==> src/rtl/matrix_coef_stream.sv <==
// ROWS x COLS coefficient store with a runtime write port and a handshaked
// streaming reader that emits every element in column- or row-major order.
module matrix_coef_stream #(
  parameter int DATA_W = 8,
  parameter int ROWS   = 3,
  parameter int COLS   = 3,
  parameter int ADDR_W = 4,
  parameter int IDX_W  = 4
) (
  input  logic              clk,
  input  logic              rst,
  input  logic              wr_en,
  input  logic [ADDR_W-1:0] wr_addr,
  input  logic [DATA_W-1:0] wr_data,
  output logic              wr_err,
  input  logic              start,
  input  logic              mode,
  input  logic              abort,
  output logic              out_valid,
  input  logic              out_ready,
  output logic [DATA_W-1:0] out_data,
  output logic [IDX_W-1:0]  out_row,
  output logic [IDX_W-1:0]  out_col,
  output logic              out_last,
  output logic              busy,
  output logic              done
);

  localparam int DEPTH = ROWS * COLS;

  localparam logic [0:0] IDLE   = 1'b0;
  localparam logic [0:0] STREAM = 1'b1;

  localparam logic [IDX_W-1:0]  ROW_MAX   = IDX_W'(ROWS - 1);
  localparam logic [IDX_W-1:0]  COL_MAX   = IDX_W'(COLS - 1);
  localparam logic [ADDR_W:0]   DEPTH_EXT = (ADDR_W + 1)'(DEPTH);
  localparam logic [ADDR_W-1:0] ROWS_A    = ADDR_W'(ROWS);

  logic [0:0]        state_reg;
  logic              mode_reg;
  logic [DATA_W-1:0] mem_reg [DEPTH];

  logic              out_valid_reg;
  logic [DATA_W-1:0] out_data_reg;
  logic [IDX_W-1:0]  out_row_reg;
  logic [IDX_W-1:0]  out_col_reg;
  logic              out_last_reg;
  logic              done_reg;
  logic              wr_err_reg;

  logic              wr_in_range;
  logic              wr_accept;
  logic [DEPTH-1:0]  wr_hit;
  logic              handshake;

  logic [IDX_W-1:0]  ld_row_next;
  logic [IDX_W-1:0]  ld_col_next;
  logic              ld_last_next;
  logic [ADDR_W-1:0] rd_addr_next;
  logic [DATA_W-1:0] rd_data_next;

  assign wr_in_range = ({1'b0, wr_addr} < DEPTH_EXT);
  assign wr_accept   = wr_en && (state_reg == IDLE) && wr_in_range;
  assign handshake   = out_valid_reg && out_ready;

  genvar gi;
  generate
    for (gi = 0; gi < DEPTH; gi++) begin : g_wr_hit
      assign wr_hit[gi] = wr_accept && (wr_addr == ADDR_W'(gi));
    end
  endgenerate

  always_ff @(posedge clk) begin
    if (rst) begin
      for (int i = 0; i < DEPTH; i++) begin
        mem_reg[i] <= '0;
      end
    end else begin
      for (int i = 0; i < DEPTH; i++) begin
        if (wr_hit[i]) begin
          mem_reg[i] <= wr_data;
        end
      end
    end
  end

  // In IDLE the element to load is always (0,0); in STREAM it is the successor
  // of the element currently presented.
  always_comb begin
    ld_row_next = '0;
    ld_col_next = '0;
    if (state_reg == STREAM) begin
      if (!mode_reg) begin
        if (out_row_reg == ROW_MAX) begin
          ld_row_next = '0;
          ld_col_next = out_col_reg + IDX_W'(1);
        end else begin
          ld_row_next = out_row_reg + IDX_W'(1);
          ld_col_next = out_col_reg;
        end
      end else begin
        if (out_col_reg == COL_MAX) begin
          ld_col_next = '0;
          ld_row_next = out_row_reg + IDX_W'(1);
        end else begin
          ld_col_next = out_col_reg + IDX_W'(1);
          ld_row_next = out_row_reg;
        end
      end
    end
  end

  assign ld_last_next = (ld_row_next == ROW_MAX) && (ld_col_next == COL_MAX);
  assign rd_addr_next = ADDR_W'(ld_col_next) * ROWS_A + ADDR_W'(ld_row_next);

  // A write coinciding with start is forwarded so the stream sees the new value.
  always_comb begin
    rd_data_next = '0;
    for (int i = 0; i < DEPTH; i++) begin
      if (rd_addr_next == ADDR_W'(i)) begin
        rd_data_next = mem_reg[i];
      end
    end
    if (wr_accept && (wr_addr == rd_addr_next)) begin
      rd_data_next = wr_data;
    end
  end

  always_ff @(posedge clk) begin
    if (rst) begin
      state_reg     <= IDLE;
      mode_reg      <= 1'b0;
      out_valid_reg <= 1'b0;
      out_data_reg  <= '0;
      out_row_reg   <= '0;
      out_col_reg   <= '0;
      out_last_reg  <= 1'b0;
      done_reg      <= 1'b0;
      wr_err_reg    <= 1'b0;
    end else begin
      done_reg   <= 1'b0;
      wr_err_reg <= wr_en && !wr_accept;
      case (state_reg)
        IDLE: begin
          if (start) begin
            state_reg     <= STREAM;
            mode_reg      <= mode;
            out_valid_reg <= 1'b1;
            out_data_reg  <= rd_data_next;
            out_row_reg   <= ld_row_next;
            out_col_reg   <= ld_col_next;
            out_last_reg  <= ld_last_next;
          end
        end
        STREAM: begin
          if (abort || (handshake && out_last_reg)) begin
            state_reg     <= IDLE;
            out_valid_reg <= 1'b0;
            out_data_reg  <= '0;
            out_row_reg   <= '0;
            out_col_reg   <= '0;
            out_last_reg  <= 1'b0;
            done_reg      <= !abort;
          end else if (handshake) begin
            out_data_reg <= rd_data_next;
            out_row_reg  <= ld_row_next;
            out_col_reg  <= ld_col_next;
            out_last_reg <= ld_last_next;
          end
        end
        default: begin
          state_reg     <= IDLE;
          out_valid_reg <= 1'b0;
        end
      endcase
    end
  end

  assign out_valid = out_valid_reg;
  assign out_data  = out_data_reg;
  assign out_row   = out_row_reg;
  assign out_col   = out_col_reg;
  assign out_last  = out_last_reg;
  assign busy      = (state_reg == STREAM);
  assign done      = done_reg;
  assign wr_err    = wr_err_reg;

endmodule

==> config.mk <==
export PLATFORM = asap7
export DESIGN_NAME = matrix_coef_stream
export DESIGN_NICKNAME = d
export VERILOG_FILES = /design/src/rtl/matrix_coef_stream.sv
export SDC_FILE = /design/constraint.sdc
export NUM_CORES = 1
export LEC_CHECK = 0
export ABC_AREA = 1
export BUFFER_PORTS_ARGS = -buffer_cell BUFx2_ASAP7_75t_R
export CAP_MARGIN = 20
export CORE_MARGIN = 3
export CORE_UTILIZATION = 50
export CORNER = TC
export CTS_CLUSTER_DIAMETER = 30
export DETAILED_ROUTE_END_ITERATION = 10
export PLACE_DENSITY = 0.76
export SYNTH_ARGS = -nofsm -noshare
export SYNTH_HDL_FRONTEND = slang
export SYNTH_SLANG_ARGS = --single-unit
==> constraint.sdc <==
# times in ps, capacitances in fF
create_clock -name clk -period 940 [get_ports clk]
set_input_delay 188 -clock clk [delete_from_list [all_inputs] [get_ports clk]]
set_output_delay 188 -clock clk [all_outputs]
set_load 2 [all_outputs]
After elaboration in Yosys (flattened, before gate mapping)
Memory sizes are Yosys's and may differ from the RTL's. Index checks and enable logic that the tools add are counted. W data, S select, Z words.

Add/sub/neg operators: 3. Reductions and logical operators: 25. Multiplexer cells: 78. $lt $le $gt $ge: 1. Bitwise logic cells: 11. Equal/unequal tests: 24. Divide/modulo/power cells: 0. $mul: 1. Shift operators: 0.

Operators with widths (count): $mux W8 (22); $mux W4 (14); $mux W1 (36); $eq A4 B2 Y1 const B (8); $eq A4 B3 Y1 const B (8); $logic_and A1 B1 Y1 (16); $pmux W4 S2 (2); $pmux W8 S2 (1); $or A1 B1 Y1 (9); $add A4 B1 Y4 const B (2); $eq A4 B1 Y1 const B (2); $eq A4 B4 Y1 const B (2); $logic_not A4 Y1 (2); $pmux W1 S2 (3); $reduce_and A2 Y1 (3); $add A4 B4 Y4 (1); $eq A4 B4 Y1 (1); $lt A4 B4 Y1 const B (1); $mul A4 B2 Y4 const B (1); $ne A3 B1 Y1 const B (1); $reduce_or A3 Y1 (1); $logic_not A1 Y1 (2); $ne A2 B1 Y1 const B (1); $ne A2 B2 Y1 const B (1); 2 further kinds (3).

Memories kept: 1. Latch bits: 0. Logic and storage cells: 153. Bits in registers: 22. ROM bits: 0. Bits in writable memories: 72. Output and inout port bits: 21.

Memories: mem_reg (words 9, width 8, rd ports 9, clocked after Yosys merged registers in 0, wr ports 9, RTL line 41) `logic [DATA_W-1:0] mem_reg [DEPTH];`.

Longest topological paths before layout
Depth after elaboration: 20. Mapped depth: 25.

Worst setup path before layout
No wires, ideal clock.

Path kind: reg-to-reg. Start point: register out_col_reg[1], in the netlist out_col[1]. End point: register out_data_reg[7], in the netlist out_data[7]. Arrival time: 729.6 ps. Required time: 918.4 ps. Buffers on the path: 2. Clock period less this slack: 751.2 ps. Stages on the path, launching flop included: 20. Library setup time: 21.6 ps. Slack: 188.8 ps. Cell sequence: DFFHQNx1 > INVx5 > NAND2x2 > NOR2x2 > AO21x2 > INVx1 > OAI22x1 > OA211x2 > BUFx2 > FAx1 > INVx1 > NAND2x1 > FAx1 > NAND3x2 > NOR2x2 > BUFx3 > AO21x2 > AOI21x1 > OAI21x1 > AOI21x1.

Word-level cells in the longest chain between the ends: 20. Elaborated cells between the ends (all ways): 36. Classes of those cells: add/sub (2); mul (1); eq/ne (10); mux (21); reduce/logical (2).

RTL lines: start: declaration (RTL line 46) `logic [IDX_W-1:0] out_col_reg;`; start signal: assignment (RTL line 151) `out_col_reg <= ld_col_next;`; start signal: assignment (RTL line 167) `out_col_reg <= ld_col_next;`; $add A4 B1 Y4 or $eq A4 B2 Y1 (tied branches) (RTL line 96, 106, 102); $mux W4 (on tied branches) (RTL line 94, 102); $mux W4 (RTL line 93) `if (!mode_reg) begin`; $mux W4 (RTL line 92) `if (state_reg == STREAM) begin`; $mul A4 B2 Y4 (RTL line 114) `assign rd_addr_next = ADDR_W'(ld_col_next) * ROWS_A + ADDR_W'(ld_row_next);`; $add A4 B4 Y4 * (RTL line 114); $logic_not A4 Y1 (RTL line 120) `if (rd_addr_next == ADDR_W'(i)) begin`; $mux W8 (9 in a row) (RTL line 120); $mux W8 * (RTL line 124) `if (wr_accept && (wr_addr == rd_addr_next)) begin`; $mux W8 (RTL line 164) `end else if (handshake) begin`; $mux W8 (RTL line 156) `if (abort || (handshake && out_last_reg)) begin`; $pmux W8 S2 * (RTL line 143) `case (state_reg)`; end signal: assignment (RTL line 149) `out_data_reg <= rd_data_next;`; end signal: assignment (RTL line 165) `out_data_reg <= rd_data_next;`; end: declaration (RTL line 44) `logic [DATA_W-1:0] out_data_reg;`.

Every way passes the cells marked *; elsewhere a longest branch is shown, timed or not. The select of a mux whose other input is x is not followed. A chain may end at the register's enable or synchronous reset.

Worst setup path after layout
Start point: register out_col_reg[1], in the netlist out_col[1]. End point: register out_data_reg[2], in the netlist out_data[2].

The elaborated chain is that of the path after synthesis.

==> results.toml <==
[status]
status = "finished clean"

[setup_path]
reg2reg_from = "out_col[1]$_SDFFE_PP0P_"
cp_cell_sequence = "INVx5 > NAND2x2 > NOR2x2 > AO21x2 > INVx1 > OAI22x1 > OA211x2 > FAx1 > INVx1 > NAND2x1 > FAx1 > XNOR2x2 > INVx1 > NOR3x1 > OAI21x1 > NAND3x2 > NOR2x2 > INVx6 > OAI21x1 > NOR2x1 > AOI21x1 > OAI21x1 > AOI21x1"
cpPeakStageDelay_ps = 87
cp.arrival_ps = 769
crit_path_end_kind = "flop"
critical_path.startpoint_type = "flop"
crit_fanout = 9
reg2reg_depth = 23
crit_required_ps = 992
path_class = "reg -> reg"
r2r_end = "out_data[2]$_SDFFE_PP0P_"
crit_slowest_cell = "DFFHQNx1"
ff2ff_setup_slack_ps = 224

[yosys]
synth_area_leader_cell = "DFFHQNx1"
synthFlopType = "DFFHQNx1"
syn_inst = 646
syn_nets = 668
ys_types = 40
netlist.area_leader.share_pct = 33.8
ys_seq_elements = 94
yosys_warnings = 1
synth_area_per_cell_um2 = 0.126
ys_async_sr_fraction_pct = 0
synth_seq_area_share_pct = 33.8
yosys-top-cells-area = "DFFHQNx1, NOR2x1, OAI21x1, AOI21x1, INVx1"
synth_area_um2 = 81.1

[grt]
overflow = 0
grt_usage_pct = 5.88
grt_pass1_wl_mm = 2.63
grt_pass1_vias = 5200
grt_max_degree = 57

[timing]
hold_viol = 0
finalSetupViolCount = 0
rsz0062_at_grt = "false"
fmax_mhz = 1400
setup_tns_ps = 0
relSlewSlack_pct = 38.1
period_share_pct = 76.2
skew_ps = 4.50
tightest_slew_ps = 198
layout_min_cycle_time_ps = 716
finalMaxSlewViolations = 0

[layout]
largest_register_ffs = 72
ff_latch_area_um2 = 27.4
syn_to_final_growth_pct = 7.25
diodes = 0
final_cell_mix = "DFFHQNx1, INVx1, NOR2x1, OAI21x1"
final_core_util_pct = 55.2
multi_input_area_um2 = 46.5
instances_no_fill = 762
drive_gt1_share_pct = 22.8
nFillCells = 765
layout_commonest_cell = "DFFHQNx1"
nets = 687

[cts]
clock-root-buffer = "BUFx4"
clockBufferDepth = 2
cts_tree = "built"
holdBufCountCts = 0
clk_pin_slew_worst_paths_ps = 31
numCtsBuffers = 9
clock_latency_ps = 69
cts_max_level = 3
cts_resized = 0
postCtsSetupBuffers = 0
clkSinkCount = 94

[pwr]
switching_share_pct = 29.9
ir_worst_vdd_v = 0.00121
p_leak_nw = 76.9
p_clk_share_pct = 34.6
power_mw = 0.266
powerDensity_nw_per_um2 = 3060
combPwrFrac_pct = 17.1
p_int_mw = 0.186
power.switching_mw = 0.0793
seqPwrFrac_pct = 48.4

[die]
die_y_um = 18.7
rows = 46
core_area_um2 = 158
start_util_pct = 51.4
die-area_um2 = 351
die_w_um = 18.7
io_pins = 40

[routing]
avgViaCountPerCell = 7.28
drt-initial-drc-count = 102
num_vias = 5545
ant_nets = 0
drc = 0
firstDrtPassIters = 4
wl_per_cell_um = 2.23
wirelength_mm = 1.70

[job]
max-cap-violations = 0

[hold_path]
hp-class = "reg -> reg"
hold_path.startpoint = "mem_reg[0][53]$_DFFE_PP_"
min_path_cells = 1
hold_end = "mem_reg[0][53]$_DFFE_PP_"

[placed_design]
port_buffers = 39
dp_cells = 746
dp_hpwl_mm = 1.32
gp_congestion = 0.586
==> per-stage QoR <==
stage          instance area, um2  hold slack, ps  setup slack [ps]
2_1_floorplan                81.1            50.4               189
3_3_place_gp                 84.3            53.1               258
3_5_place_dp                 84.3            52.6               242
4_1_cts                      87.0            52.5               232
5_1_grt                      87.0            55.3               197
6_report                     87.0            52.8               224
==> cell type report <==
type                    count  area share, %
flip-flops and latches     94           31.5
inverters                  99           5.42
well taps                  92           3.09
clock inverters             4          0.788
multi-input cells         420           53.4
repair buffers             41           3.47
clock buffers              12           2.30
==> critical path: cells and delay by family (launching register included) <==
family | cells | cell delay (ps)
fa+ha+maj | 2 | 105
buf+inv | 5 | 107
flops | 1 | 87
xor+xnor | 1 | 48
simple gates | 7 | 168
compound gates | 8 | 175
==> metal layers <==
| layer | GRT usage, % | up-vias | wire [um] |
|---|---|---|---|
| M2 | 12.5 | 3015 | 631 |
| M1 | - | 2148 | - |
| M7 | 0 | - | 0 |
| M6 | 0 | 0 | 0 |
| M3 | 12.0 | 316 | 837 |
| M5 | 1.93 | 0 | 84 |
| M4 | 2.08 | 66 | 149 |
==> worst max path at each step <==
stage,startpoint,to,slack (ps),depth (start not counted)
finish,out_col[1]$_SDFFE_PP0P_,out_data[2]$_SDFFE_PP0P_,224,23
global route,out_col[1]$_SDFFE_PP0P_,out_data[2]$_SDFFE_PP0P_,197,23
detailed placement,out_col[1]$_SDFFE_PP0P_,out_data[5]$_SDFFE_PP0P_,242,23
global placement,out_col[1]$_SDFFE_PP0P_,out_data[5]$_SDFFE_PP0P_,258,23
floorplan,out_col[1]$_SDFFE_PP0P_,out_data[7]$_SDFFE_PP0P_,189,19
CTS,out_col[1]$_SDFFE_PP0P_,out_data[2]$_SDFFE_PP0P_,232,23
==> cells by family after synthesis <==
| group | after synthesis | share of synthesized area, % |
|---|---|---|
| fa+ha+maj | 3 | 0.755 |
| flops | 94 | 33.8 |
| compound gates | 183 | 24.6 |
| simple gates | 230 | 31.1 |
| buf+inv | 132 | 8.90 |
| xor+xnor | 4 | 0.791 |
==> synth_stat cells (2+ instances only) <==
library cell	count
OAI21x1	45
AO32x1	2
AO21x1	40
NAND3x2	2
OA21x2	35
OR3x1	27
NAND2x2	9
INVx1	88
AO21x2	5
NAND2x1	40
BUFx2	30
NOR2x2	5
NOR3x2	2
XOR2x2	3
FAx1	3
INVx5	2
NOR3x1	23
OA211x2	4
INVx2	4
DFFHQNx1	94
NOR2x1	62
AND3x1	17
AOI21x1	40
AO22x1	2
INVx3	3
AND2x2	16
BUFx3	2
NAND3x1	22
AO221x1	8
==> power groups by stage <==
| stage | Clock, mW | Sequential [mW] | Combinational (mW) |
|---|---|---|---|
| detailed placement | 0 | 0.134 | 0.0450 |
| global placement | 0 | 0.134 | 0.0445 |
| finish | 0.0918 | 0.129 | 0.0454 |
| CTS | 0.0922 | 0.129 | 0.0452 |
| global route | 0.0959 | 0.129 | 0.0474 |
| floorplan | 0 | 0.133 | 0.0397 |
(Power assumes the default switching activity.)
